$ cat src/rtl/pipe_pkg.sv
// Shared pipeline-register constants and EX/MEM payload layout.
package pipe_pkg;

  localparam int unsigned EX_MEM_CTRL_W = 5;
  localparam int unsigned EX_MEM_DATA_W = 105;
  localparam int unsigned MAX_DEPTH     = 8;

  // Control-bit positions inside the ctrl bundle
  localparam int unsigned REGWRITE = 0;
  localparam int unsigned MEMTOREG = 1;
  localparam int unsigned BRANCH   = 2;
  localparam int unsigned MEMREAD  = 3;
  localparam int unsigned MEMWRITE = 4;

  // EX/MEM data field LSB offsets (FlagZero at bit 0, BA at the top)
  localparam int unsigned FLAGZERO_OFF  = 0;
  localparam int unsigned FUNCT3_OFF    = 1;
  localparam int unsigned WR_OFF        = 4;
  localparam int unsigned RD2_OFF       = 9;
  localparam int unsigned ALURESULT_OFF = 41;
  localparam int unsigned BA_OFF        = 73;

  typedef struct packed {
    logic [31:0] ba;
    logic [31:0] alu_result;
    logic [31:0] rd2;
    logic [4:0]  wr;
    logic [2:0]  funct3;
    logic        flag_zero;
  } ex_mem_data_t;

endpackage

$ cat src/rtl/pipe_stage_reg_if.sv
// Valid/ready beat carrying a control bundle and a data bundle.
interface pipe_stage_reg_if
  import pipe_pkg::*;
#(
  parameter int unsigned CTRL_W = EX_MEM_CTRL_W,
  parameter int unsigned DATA_W = EX_MEM_DATA_W
) ();

  logic              valid;
  logic              ready;
  logic [CTRL_W-1:0] ctrl;
  logic [DATA_W-1:0] data;

  modport master (output valid, output ctrl, output data, input ready);
  modport slave  (input valid, input ctrl, input data, output ready);

endinterface

$ cat src/rtl/pipe_slot.sv
// One pipeline slot: valid/ctrl/data register with load, clear and squash.
module pipe_slot
  import pipe_pkg::*;
#(
  parameter int unsigned CTRL_W = EX_MEM_CTRL_W,
  parameter int unsigned DATA_W = EX_MEM_DATA_W
) (
  input  logic              clk,
  input  logic              rst_n,
  input  logic              flush_i,
  input  logic              load_i,
  input  logic              clear_i,
  input  logic [CTRL_W-1:0] ctrl_i,
  input  logic [DATA_W-1:0] data_i,
  output logic              valid_o,
  output logic [CTRL_W-1:0] ctrl_o,
  output logic [DATA_W-1:0] data_o
);

  // Squash beats load; an emptied slot keeps its data but never its ctrl
  always_ff @(posedge clk or negedge rst_n) begin
    if (!rst_n) begin
      valid_o <= 1'b0;
      ctrl_o  <= '0;
      data_o  <= '0;
    end else if (flush_i) begin
      valid_o <= 1'b0;
      ctrl_o  <= '0;
    end else if (load_i) begin
      valid_o <= 1'b1;
      ctrl_o  <= ctrl_i;
      data_o  <= data_i;
    end else if (clear_i) begin
      valid_o <= 1'b0;
      ctrl_o  <= '0;
    end
  end

endmodule

$ cat src/rtl/pipe_stage_reg.sv
// Elastic inter-stage register: DEPTH slots, bubble collapse, flush, occupancy.
module pipe_stage_reg
  import pipe_pkg::*;
#(
  parameter  int unsigned CTRL_W = EX_MEM_CTRL_W,
  parameter  int unsigned DATA_W = EX_MEM_DATA_W,
  parameter  int unsigned DEPTH  = 1,
  localparam int unsigned CNT_W  = $clog2(DEPTH + 1)
) (
  input  logic                   clk,
  input  logic                   rst_n,
  input  logic                   flush_i,
  pipe_stage_reg_if.slave        up,
  pipe_stage_reg_if.master       dn,
  output logic [CNT_W-1:0]       count_o
);

  logic [DEPTH-1:0]  valid_q;
  logic [DEPTH-1:0]  valid_nxt_c;
  logic [CTRL_W-1:0] ctrl_q [DEPTH];
  logic [DATA_W-1:0] data_q [DEPTH];

  for (genvar k = 0; k < DEPTH; k++) begin : g_slot
    logic              src_valid;
    logic [CTRL_W-1:0] src_ctrl;
    logic [DATA_W-1:0] src_data;
    logic              nxt_accept;
    logic              move;
    logic              accept;
    logic              load;
    logic              clear;

    // Source of this slot: upstream port for slot 0, previous slot otherwise
    if (k == 0) begin : g_head
      assign src_valid = up.valid;
      assign src_ctrl  = up.ctrl;
      assign src_data  = up.data;
    end else begin : g_body
      assign src_valid = valid_q[k-1];
      assign src_ctrl  = ctrl_q[k-1];
      assign src_data  = data_q[k-1];
    end

    // Ready chain runs combinationally from the downstream ready backwards
    if (k == DEPTH - 1) begin : g_tail
      assign nxt_accept = dn.ready;
    end else begin : g_mid
      assign nxt_accept = g_slot[k+1].accept;
    end

    assign move   = valid_q[k] & nxt_accept;
    assign accept = ~valid_q[k] | move;
    assign load   = accept & src_valid;
    assign clear  = move & ~load;

    // Occupancy this slot will have after the edge
    assign valid_nxt_c[k] = ~flush_i & (load | (valid_q[k] & ~clear));

    pipe_slot #(
      .CTRL_W (CTRL_W),
      .DATA_W (DATA_W)
    ) u_slot (
      .clk     (clk),
      .rst_n   (rst_n),
      .flush_i (flush_i),
      .load_i  (load),
      .clear_i (clear),
      .ctrl_i  (src_ctrl),
      .data_i  (src_data),
      .valid_o (valid_q[k]),
      .ctrl_o  (ctrl_q[k]),
      .data_o  (data_q[k])
    );
  end

  assign up.ready = g_slot[0].accept;
  assign dn.valid = valid_q[DEPTH-1];
  assign dn.ctrl  = ctrl_q[DEPTH-1];
  assign dn.data  = data_q[DEPTH-1];

  // Occupancy count registered alongside the slot valids
  always_ff @(posedge clk or negedge rst_n) begin
    if (!rst_n) begin
      count_o <= '0;
    end else begin
      count_o <= CNT_W'($countones(valid_nxt_c));
    end
  end

endmodule

$ cat src/flat_wrapper.sv
// flat-port wrapper written by rule: the top's interface ports become plain ports
module pipe_stage_reg_flat import pipe_pkg::*;
#(
  parameter  int unsigned CTRL_W = EX_MEM_CTRL_W,
  parameter  int unsigned DATA_W = EX_MEM_DATA_W,
  parameter  int unsigned DEPTH  = 1,
  localparam int unsigned CNT_W  = $clog2(DEPTH + 1)
)
  (clk, rst_n, flush_i, count_o, up_valid, up_ctrl, up_data, up_ready, dn_valid, dn_ctrl, dn_data, dn_ready);
  pipe_stage_reg_if #(.CTRL_W(CTRL_W), .DATA_W(DATA_W)) up_i ();
  pipe_stage_reg_if #(.CTRL_W(CTRL_W), .DATA_W(DATA_W)) dn_i ();
  input  logic clk;
  input  logic rst_n;
  input  logic flush_i;
  output logic [CNT_W-1:0] count_o;
  input wire logic [$bits(up_i.valid)-1:0] up_valid;
  input wire logic [$bits(up_i.ctrl)-1:0] up_ctrl;
  input wire logic [$bits(up_i.data)-1:0] up_data;
  output wire logic [$bits(up_i.ready)-1:0] up_ready;
  output wire logic [$bits(dn_i.valid)-1:0] dn_valid;
  output wire logic [$bits(dn_i.ctrl)-1:0] dn_ctrl;
  output wire logic [$bits(dn_i.data)-1:0] dn_data;
  input wire logic [$bits(dn_i.ready)-1:0] dn_ready;
  assign up_i.valid = up_valid;
  assign up_i.ctrl = up_ctrl;
  assign up_i.data = up_data;
  assign up_ready = up_i.ready;
  assign dn_valid = dn_i.valid;
  assign dn_ctrl = dn_i.ctrl;
  assign dn_data = dn_i.data;
  assign dn_i.ready = dn_ready;
  pipe_stage_reg #(.CTRL_W(CTRL_W), .DATA_W(DATA_W), .DEPTH(DEPTH)) u_core (.clk(clk), .rst_n(rst_n), .flush_i(flush_i), .up(up_i), .dn(dn_i), .count_o(count_o));
endmodule
$ cat config.mk
export PLATFORM = ihp-sg13g2
export DESIGN_NAME = pipe_stage_reg_flat
export DESIGN_NICKNAME = d
export VERILOG_FILES = /design/src/rtl/pipe_pkg.sv /design/src/rtl/pipe_stage_reg_if.sv /design/src/rtl/pipe_slot.sv /design/src/rtl/pipe_stage_reg.sv /design/src/flat_wrapper.sv
export SDC_FILE = /design/constraint.sdc
export NUM_CORES = 1
export LEC_CHECK = 0
export BUFFER_PORTS_ARGS = -buffer_cell sg13g2_buf_2
export CELL_PAD_IN_SITES_DETAIL_PLACEMENT = 1
export CELL_PAD_IN_SITES_GLOBAL_PLACEMENT = 1
export CORE_MARGIN = 20
export CORE_UTILIZATION = 35
export CTS_CLUSTER_DIAMETER = 50
export DETAILED_ROUTE_END_ITERATION = 8
export PLACE_DENSITY_LB_ADDON = 0.1
export SYNTH_ARGS = -nofsm -noshare
export SYNTH_HDL_FRONTEND = slang
export SYNTH_HIERARCHICAL = 1
export SYNTH_SLANG_ARGS = --single-unit
$ cat constraint.sdc
create_clock -name clk -period 3.2 [get_ports clk]
set_input_delay 0.48 -clock clk [delete_from_list [all_inputs] [get_ports clk]]
set_output_delay 0.48 -clock clk [all_outputs]
set_load 0.01 [all_outputs]
# == After elaboration in Yosys (flattened, before gate mapping) ==
# Cells that the tools add are included.
# word_totals
ff_bits,112
input_bits,115
output_inout_bits,113
# classes
bitwise_logic,11
n_mux,6
reduce_logical,2
# ops
operator,n
two-way mux 5 bit,3
AND 1 bit,5
inverter 1 bit,4
two-way mux 1 bit,3
nonzero test 3 bit,1
OR 1 bit,2
AND reduction 2 bit,1

# == Longest topological paths before layout ==
# Gate-level depths: netlist of the first run.
# depth
ltp_word,9
ltp_mapped,7

# == Modules after synthesis ==
# The synthesis of the first run kept the hierarchy.
# by_module_without_submodules
module,area_each_um2,n_inst,cells_per_inst
pipe_slot,7974.3,1,249
pipe_stage_reg,99.8,1,6

# == Least setup slack after synthesis of the first run ==
# OpenSTA, ideal clock, no wires.
# synth_path
path_kind,in2reg
from,input port dn_ready
to,register u_core.g_slot[0].u_slot.data_o[100]
n_path_buf,3
path_slack_ns,1.814
arrival_time_ns,1.265
stages,7
t_required_ns,3.078
cell_sequence,nand2b_2 and2_1 nor2b_2 buf_8 buf_16 buf_16 mux2_1
# synth_between
elab_chain_cells,4
# synth_lines
item,line,source
start: declaration,flat_wrapper.sv:23,input wire logic [$bits(dn_i.ready)-1:0] dn_ready;
AND 1 bit,pipe_stage_reg.sv:51,assign move = valid_q[k] & nxt_accept;
OR 1 bit,pipe_stage_reg.sv:52,assign accept = ~valid_q[k] | move;
AND 1 bit,pipe_stage_reg.sv:53,assign load = accept & src_valid;
net u_core.g_slot[0].load,pipe_stage_reg.sv:30,logic load;
AND reduction 2 bit (no source line),--,
end signal: assignment,pipe_slot.sv:32,data_o <= data_i;
end: declaration,pipe_slot.sv:17,output logic [DATA_W-1:0] data_o
# The timed path passes the listed nets, and every way through them passes these cells.
# A chain may end at the register's enable or synchronous reset.

# == Final worst setup path of the first run ==
# layout_path
from,input port dn_ready
to,register u_core.g_slot[0].u_slot.data_o[74]
# The elaborated chain is that of the path after synthesis.

==> out/metrics.cfg, run 1 <==
[routing]
num_vias=2830
first_pass_iters=4
drt-metal2-wl_mm=9.80
avgViaCountPerCell=5.44
wire_per_inst_um=36.8
route.metal3.wl_mm=9.34
route.detailed.drc=0
wl_metal4_um=8
postRouteAntennaNets=0
drt-initial-drc-count=122
drt_wl_total_mm=19.2

[finish]
area_delta_synth_final_pct=32.6
nets=637
fillers=1393
seqCellArea_um2=5490
drive_gt1_frac=0.485
antennaDiodeCount=0
multi_input_area_um2=2160
final_area_um2=10700

[clock_network]
cts_made_buffers=17
cts.sinks=112
clock_latency_ns=0.30
cts.clk_slew.worst_paths_ns=0.03
root_buffer=buf_8
clock_path_buffers=2
cts_setup_buffers=0
cts_tree=done
ctsResizeCount=0
cts.hold.buffers_added=0
htree_levels=4

[critical_path]
start_kind=input port
critical_path.max_fanout=8
cp.required_ns=3.38
crit_arrival_ns=1.81
path_class=in -> reg
worst_setup_path_end_kind=register

[placed_design]
dp_hpwl_mm=16.1
dpl_worst_slack_ns=1.23
place_area_um2=9960
place_congestion=0.589
io_buffers=227

[synthesis]
avgSynthCellArea_um2=31.7
synth.net_count=370
synthDistinctLibCells=16
ys_seq_elements=112
synth_top_area_cell=dfrbpq_1
seq_area_frac_synth=0.680
synth_warnings=5
syn_inst=255
netlist.area_leader.share=0.680
synth_area_leaders=dfrbpq_1, mux2_1, buf_16
netlist_area_um2=8070

[sta]
rsz0062_at_grt=no
drv_fanout=1
tns_ns=0
worstMarginPinSlew_ns=0.248
setup_ws_ns=1.57
setup_viol=0
finalClockSkew_ns=0.00196
hold_violations=0
fmax_mhz=614
post-route-min-period_ns=1.63
min_period_over_period=0.509
slew_headroom=0.901
finalMaxSlewViolations=0

[grt]
grt_pass1_vias=3255
grt_usage=0.0693
grt_max_degree=17
overflow=0
grt_pass1_wl_mm=27.0
antenna_found_initial=0

[pwr]
p_leak_nw=774
clockPowerShare=0.292
peakVddDrop_v=0.00177
power_density_nw_per_um2=360
p_sw_frac=0.171
intPower_mw=3.19
power_frac_comb=0.128
p_switching_mw=0.660
p_seq_frac=0.580

[floorplanning]
rows=39
core_um2=22400
tap_cells=0
die_y_um=192
initial_core_util=0.361
dieArea_um2=36800
io_pins=228
die-width_um=192

[worst_hold_path]
hp-class=reg -> reg

[job]
max_cap_violations=0

[run_status]
violations=fanout limit
status=finished with violations

stage by stage:
| step | hold slack (ns) | util | power, mW | std cells |
|---|---|---|---|---|
| after floorplan | 0.302 | - | 2.47 | 255 |
| after global placement | 0.292 | 0.445 | 2.75 | 503 |
| after detailed placement | 0.291 | 0.445 | 2.76 | 503 |
| after CTS | 0.301 | 0.479 | 3.91 | 520 |
| after global routing | 0.325 | 0.479 | 3.99 | 520 |
| final | 0.297 | 0.479 | 3.86 | 520 |
critical path, cell delays in order:
cell and delay, ns:
buf_2 0.05, nand2b_2 0.09, and2_1 0.17, nor2b_2 0.27
buf_1 0.25, buf_1 0.27, mux2_1 0.22
cells in the mapped netlist:
cell,count
nor2b_2,1
buf_1,1
a21oi_1,2
buf_16,6
nand2b_1,6
inv_1,2
buf_8,6
nand2b_2,1
and3_1,1
o21ai_1,5
or2_2,1
dfrbpq_1,112
mux2_2,5
nand3b_1,5
mux2_1,100
and2_1,1
cells in the final DEF (no fill, tap or decap):
master | synthesis | final
buf_1 | 1 | 34
buf_2 | 0 | 227
a21oi_1 | 2 | 2
inv_1 | 2 | 2
nand2b_1 | 6 | 6
nor2b_2 | 1 | 1
nand2b_2 | 1 | 1
and3_1 | 1 | 1
or2_2 | 1 | 1
and2_1 | 1 | 1
dfrbpq_1 | 112 | 112
buf_16 | 6 | 16
o21ai_1 | 5 | 5
mux2_1 | 100 | 100
nand3b_1 | 5 | 5
mux2_2 | 5 | 5
buf_8 | 6 | 1
path summary, 6_finish.rpt:
kind | startpoint | to | slack [ns] | cells past startpoint
min | u_core/g_slot[0].u_slot/ctrl_o[1] | u_core/g_slot[0].u_slot/ctrl_o[1] | 0.30 | 2
max reg2reg | u_core/g_slot[0].u_slot/valid_o | u_core/g_slot[0].u_slot/data_o[74] | 1.64 | 6
min in group asynchronous | rst_n | u_core/g_slot[0].u_slot/data_o[94] | 0.41 | 1
max | dn_ready | u_core/g_slot[0].u_slot/data_o[74] | 1.57 | 7
min reg2reg | u_core/g_slot[0].u_slot/ctrl_o[1] | u_core/g_slot[0].u_slot/ctrl_o[1] | 0.30 | 2
max in group asynchronous | rst_n | u_core/g_slot[0].u_slot/data_o[13] | 2.00 | 4
power groups by stage:
stage	Sequential (mW)	Combinational, mW	Clock, mW
2_1_floorplan	2.29	0.186	0
3_3_place_gp	2.25	0.501	0
3_5_place_dp	2.25	0.508	0
4_1_cts	2.24	0.509	1.16
5_1_grt	2.26	0.540	1.20
6_report	2.24	0.495	1.12
final cells by class:
cell class,instances,area share
timing repair buffer,261,0.215
inverter,2,0.00102
clock buffer,17,0.0700
multi-input combinational,128,0.201
sequential,112,0.512
layer usage:
layer   vias up  part of all wire  track usage
Metal5        -                 0            0
Metal4        0           0.00042            0
Metal3        6              0.49        0.119
Metal2     1297              0.51        0.163
Metal1     1527                 -            -
kinds of logic (layout without fill, tap and decap cells):
logic type | after synthesis | count (layout) | share of synthesized area
flip-flops | 112 | 112 | 0.680
multiplexers | 105 | 105 | 0.237
AND/OR/NAND/NOR | 16 | 16 | 0.0220
buffers and inverters | 15 | 280 | 0.0535
AO/OA/AOI/OAI | 7 | 7 | 0.00787
sequential cells by signal (all words and copies together), names as in the netlist:
name,flops
u_core/g_slot.u_slot/valid_o,1
u_core/g_slot.u_slot/data_o,105
u_core/count_o,1
u_core/g_slot.u_slot/ctrl_o,5
Note: power is estimated with default switching activity, not from simulation.
==> inputs of run 2 (changes only) <==
Clock period 3.2 ns to 1.5 ns, I/O delays scaled along.
==> run 2 against run 1 <==
  * Routed wire length up 1.1%
  * Critical path type is now reg -> reg
  * Sequential share of layout area down 0.81 points
  * Worst hold slack got worse by 0.20 ns
  * The run still ends with fanout limit unresolved
==> out/metrics.cfg, run 2 (synthesis results as in run 1) <==
[pwr]
intPower_mw=6.84
p_leak_nw=767
peakVddDrop_v=0.00887
p_total_mw=8.26
clockPowerShare=0.292
p_sw_frac=0.173
power_frac_comb=0.130
p_seq_frac=0.578
p_switching_mw=1.43
power_density_nw_per_um2=759

[finish]
layout_commonest_cell=buf_2
largest_reg_flops=105
largest-register=u_core/g_slot.u_slot/data_o
nets=646
postLayoutCoreUtil=0.487
final_cell_mix=buf_2, dfrbpq_1, mux2_1
top_regs=u_core/g_slot.u_slot/data_o: 105 flops, u_core/g_slot.u_slot/ctrl_o: 5 flops
drive_gt1_frac=0.497
fillers=1387
antennaDiodeCount=0
area_delta_synth_final_pct=34.8

[sta]
finalClockSkew_ns=0.0123
fmax_mhz=794
slew_headroom=0.909
hold_violations=0
drv_fanout=1
post-route-min-period_ns=1.26
finalMaxSlewViolations=0
min_period_over_period=0.840
tns_ns=0
worstMarginPinSlew_ns=0.228
rsz0062_at_grt=no
whs_ns=0.0980
setup_viol=0

[floorplanning]
tap_cells=0
die_y_um=192
rows=39
dieArea_um2=36800
core_um2=22400
io_pins=228
die-width_um=192
initial_core_util=0.361

[critical_path]
crit_arrival_ns=1.43
r2r_end=u_core/g_slot[0].u_slot/data_o[72]
path_class=reg -> reg
r2r_slack_ns=0.24
r2r-start=u_core/g_slot[0].u_slot/valid_o
cp.required_ns=1.67
worstRegToRegCells=6
critical_path.max_fanout=8
start_kind=register
worst_setup_path_end_kind=register

[placed_design]
dp_hpwl_mm=16.1
place_congestion=0.595
io_buffers=227

[grt]
overflow=0
grt_pass1_vias=3476
grt_usage=0.0703
grt_pass1_wl_mm=27.7
grt_max_degree=17
antenna_found_initial=0

[clock_network]
cts_setup_buffers=0
ctsResizeCount=0
cts.sinks=112
cts_made_buffers=17
cts.hold.buffers_added=0
htree_levels=4
cts.clk_slew.worst_paths_ns=0.03
clock_latency_ns=0.30
cts_tree=done
root_buffer=buf_8
clock_path_buffers=2

[routing]
wire_per_inst_um=36.6
wl_metal4_um=32
drt-initial-drc-count=69
route.detailed.drc=0
postRouteAntennaNets=0
drt_wl_total_mm=19.4
num_vias=2905
avgViaCountPerCell=5.49
first_pass_iters=4
drt-metal2-wl_mm=9.88
route.metal3.wl_mm=9.45
top_layer=Metal4

[run_status]
violations=fanout limit
status=finished with violations

[worst_hold_path]
hp-class=in -> reg
min_from=up_ctrl[1]
hold_depth=3
min_to=u_core/g_slot[0].u_slot/ctrl_o[1]

[job]
max_cap_violations=0

## run 2: cell types whose count changed in the layout (fill, tap and decap cells not counted), sizes merged
cell	before	now
buf	278	287
## run 2: power groups by stage
| stage | Clock [mW] | Combinational, mW | Sequential [mW] |
|---|---|---|---|
| finish | 2.41 | 1.08 | 4.78 |
| global placement | 0 | 1.09 | 4.81 |
| detailed placement | 0 | 1.10 | 4.81 |
| floorplan | 0 | 0.397 | 4.88 |
| global route | 2.57 | 1.17 | 4.82 |
| CTS | 2.47 | 1.11 | 4.78 |
## run 2: worst max path at each step
| stage | start | endpoint | slack, ns | cells past startpoint |
|---|---|---|---|---|
| 4_1_cts | u_core/g_slot[0].u_slot/valid_o | u_core/g_slot[0].u_slot/data_o[76] | 0.24 | 6 |
| 6_report | u_core/g_slot[0].u_slot/valid_o | u_core/g_slot[0].u_slot/data_o[72] | 0.24 | 6 |
| 5_1_grt | u_core/g_slot[0].u_slot/valid_o | u_core/g_slot[0].u_slot/data_o[76] | 0.11 | 6 |
| 3_5_place_dp | dn_ready | u_core/g_slot[0].u_slot/data_o[72] | 0.11 | 7 |
| 3_3_place_gp | dn_ready | u_core/g_slot[0].u_slot/data_o[72] | 0.17 | 7 |
| 2_1_floorplan | dn_ready | u_core/g_slot[0].u_slot/data_o[100] | 0.37 | 7 |
## run 2: routing by layer
layer	up-vias	track usage
Metal5	-	0
Metal4	0	0
Metal3	7	0.122
Metal2	1355	0.164
Metal1	1543	-
## run 2: layout make-up
class / count / area, um2 / area share
sequential: 112 / 5490 / 0.504
inverter: 2 / 10.9 / 0.00100
timing repair buffer: 270 / 2480 / 0.228
clock buffer: 17 / 749 / 0.0689
multi-input combinational: 128 / 2160 / 0.198
## run 2: critical path: stages (launching register included)
cell,delay [ns]
dfrbpq_1,0.21
nand2b_2,0.05
and2_1,0.10
nor2b_2,0.20
buf_8,0.14
buf_1,0.21
mux2_1,0.22
## run 2: stage by stage
step	cell area [um2]	worst slack [ns]	cells
2_1_floorplan	8070	0.369	255
3_3_place_gp	10100	0.167	512
3_5_place_dp	10100	0.114	512
4_1_cts	10900	0.236	529
5_1_grt	10900	0.113	529
6_report	10900	0.240	529
==> inputs of run 3 (changes only) <==
Clock period 1.5 ns to 1.17 ns, I/O delays scaled along.
==> run 3 against run 2 <==
  * The flow still finishes with violations (fanout limit)
  * Combinational power up 29%
  * Cell area grew 0.45%
  * Utilization grew 0.22 points
  * Sequential share of layout area is 0.23 points lower
  * Critical path type unchanged
  * Largest cell class unchanged
==> out/metrics.cfg, run 3 (synthesis results as in run 1) <==
[routing]
drt_wl_total_mm=19.1
wire_per_inst_um=35.7
route.detailed.drc=0
num_vias=2893
drt-initial-drc-count=71
avgViaCountPerCell=5.42
first_pass_iters=4
postRouteAntennaNets=0

[pwr]
p_sw_frac=0.170
intPower_mw=8.77
p_switching_mw=1.80
clockPowerShare=0.290
power_density_nw_per_um2=967
power_frac_comb=0.131
p_seq_frac=0.578
p_leak_nw=763
peakVddDrop_v=0.00498

[grt]
metal3_usage=0.119
grt_usage=0.0690
grt-busiest-layer=Metal2
grt_max_degree=17
grt.metal4_usage=0
antenna_found_initial=0
grt_pass1_vias=3414
grt_pass1_wl_mm=26.9
use_metal2=0.161
overflow=0

[clock_network]
cts.clk_slew.worst_paths_ns=0.03
cts.sinks=112
cts_tree=done
cts.hold.buffers_added=0
cts_made_buffers=17
clock_path_buffers=2
root_buffer=buf_8
htree_levels=4
clock_latency_ns=0.30

[finish]
largest-register=u_core/g_slot.u_slot/data_o
largest_reg_flops=105
drive_gt1_frac=0.509
seqCellArea_um2=5490
area_delta_synth_final_pct=35.4
final_cell_mix=buf_2, dfrbpq_1, mux2_1
final_area_um2=10900
top_regs=u_core/g_slot.u_slot/data_o: 105 flops, u_core/g_slot.u_slot/ctrl_o: 5 flops
postLayoutCoreUtil=0.489
antennaDiodeCount=0
multi_input_area_um2=2160
layout_commonest_cell=buf_2
nets=651
fillers=1377

[sta]
min_period_over_period=0.943
tns_ns=0
finalMaxSlewViolations=0
post-route-min-period_ns=1.10
slew_headroom=0.908
fmax_mhz=907
setup_viol=0
worstMarginPinSlew_ns=0.231
finalClockSkew_ns=0.00209
rsz0062_at_grt=no
whs_ns=0.0564
hold_violations=0
drv_fanout=1

[placed_design]
place_congestion=0.580
dp_hpwl_mm=16.2
io_buffers=227
place_area_um2=10200

[floorplanning]
rows=39
core_um2=22400
die_y_um=192
initial_core_util=0.361
die-width_um=192
tap_cells=0
io_pins=228
dieArea_um2=36800

[run_status]
violations=fanout limit
status=finished with violations

[critical_path]
worst_setup_path_end_kind=register
crit_arrival_ns=1.28
path_class=reg -> reg
worstRegToRegCells=7
cp.required_ns=1.35
start_kind=register
critical_path.max_fanout=8

[worst_hold_path]
hp-class=in -> reg
hold_depth=3

[job]
max_cap_violations=0

-- run 3: cell types whose count changed in the layout (fill, tap and decap cells not counted) --
cell,change
buf_1,-4
buf_2,+8
buf_4,+2
buf_8,-1
-- run 3: final cells by class --
class	count	share of cell area
clock buffer	17	0.0686
inverter	2	0.000996
multi-input combinational	128	0.197
sequential	112	0.502
timing repair buffer	275	0.231
-- run 3: critical path: stages, from the launching register on --
cell	delay (ns)
dfrbpq_1	0.18
nand2b_2	0.03
and2_1	0.09
nor2b_2	0.15
buf_8	0.12
buf_8	0.07
buf_2	0.14
mux2_2	0.20
-- run 3: power by group through the flow --
stage	combinational (mW)	sequential, mW	clock [mW]
3_3_place_gp	1.40	6.16	0
3_5_place_dp	1.42	6.16	0
6_report	1.39	6.11	3.07
5_1_grt	1.51	6.17	3.27
2_1_floorplan	0.509	6.25	0
4_1_cts	1.42	6.12	3.15
-- run 3: repair_timing --
item	4_1_cts	5_1_grt
endpoints found under the setup margin	8	0
resized for setup	1	0
setup buffers	0	0
-- run 3: final timing paths --
path,startpoint,end,slack [ns]
hold reg to reg,u_core/g_slot[0].u_slot/ctrl_o[4],u_core/g_slot[0].u_slot/ctrl_o[4],0.30
max in group asynchronous,rst_n,u_core/g_slot[0].u_slot/data_o[55],0.59
setup / recovery,u_core/g_slot[0].u_slot/valid_o,u_core/g_slot[0].u_slot/data_o[0],0.07
min in group asynchronous,rst_n,u_core/g_slot[0].u_slot/data_o[79],0.23
hold / removal,up_ctrl[4],u_core/g_slot[0].u_slot/ctrl_o[4],0.06
setup reg to reg,u_core/g_slot[0].u_slot/valid_o,u_core/g_slot[0].u_slot/data_o[0],0.07
-- run 3: metal layers --
metal	share of wire	wire length [um]
Metal2	0.51	9690
Metal3	0.49	9300
Metal4	0.0038	73
Metal5	0	0
-- run 3: per-stage QoR --
step | setup WS [ns] | std cells | total power [mW]
floorplan | 0.0881 | 255 | 6.76
global placement | -0.0150 | 516 | 7.57
detailed placement | -0.135 | 517 | 7.58
CTS | 0.0501 | 534 | 10.7
global route | 0.0128 | 534 | 10.9
finish | 0.0671 | 534 | 10.6
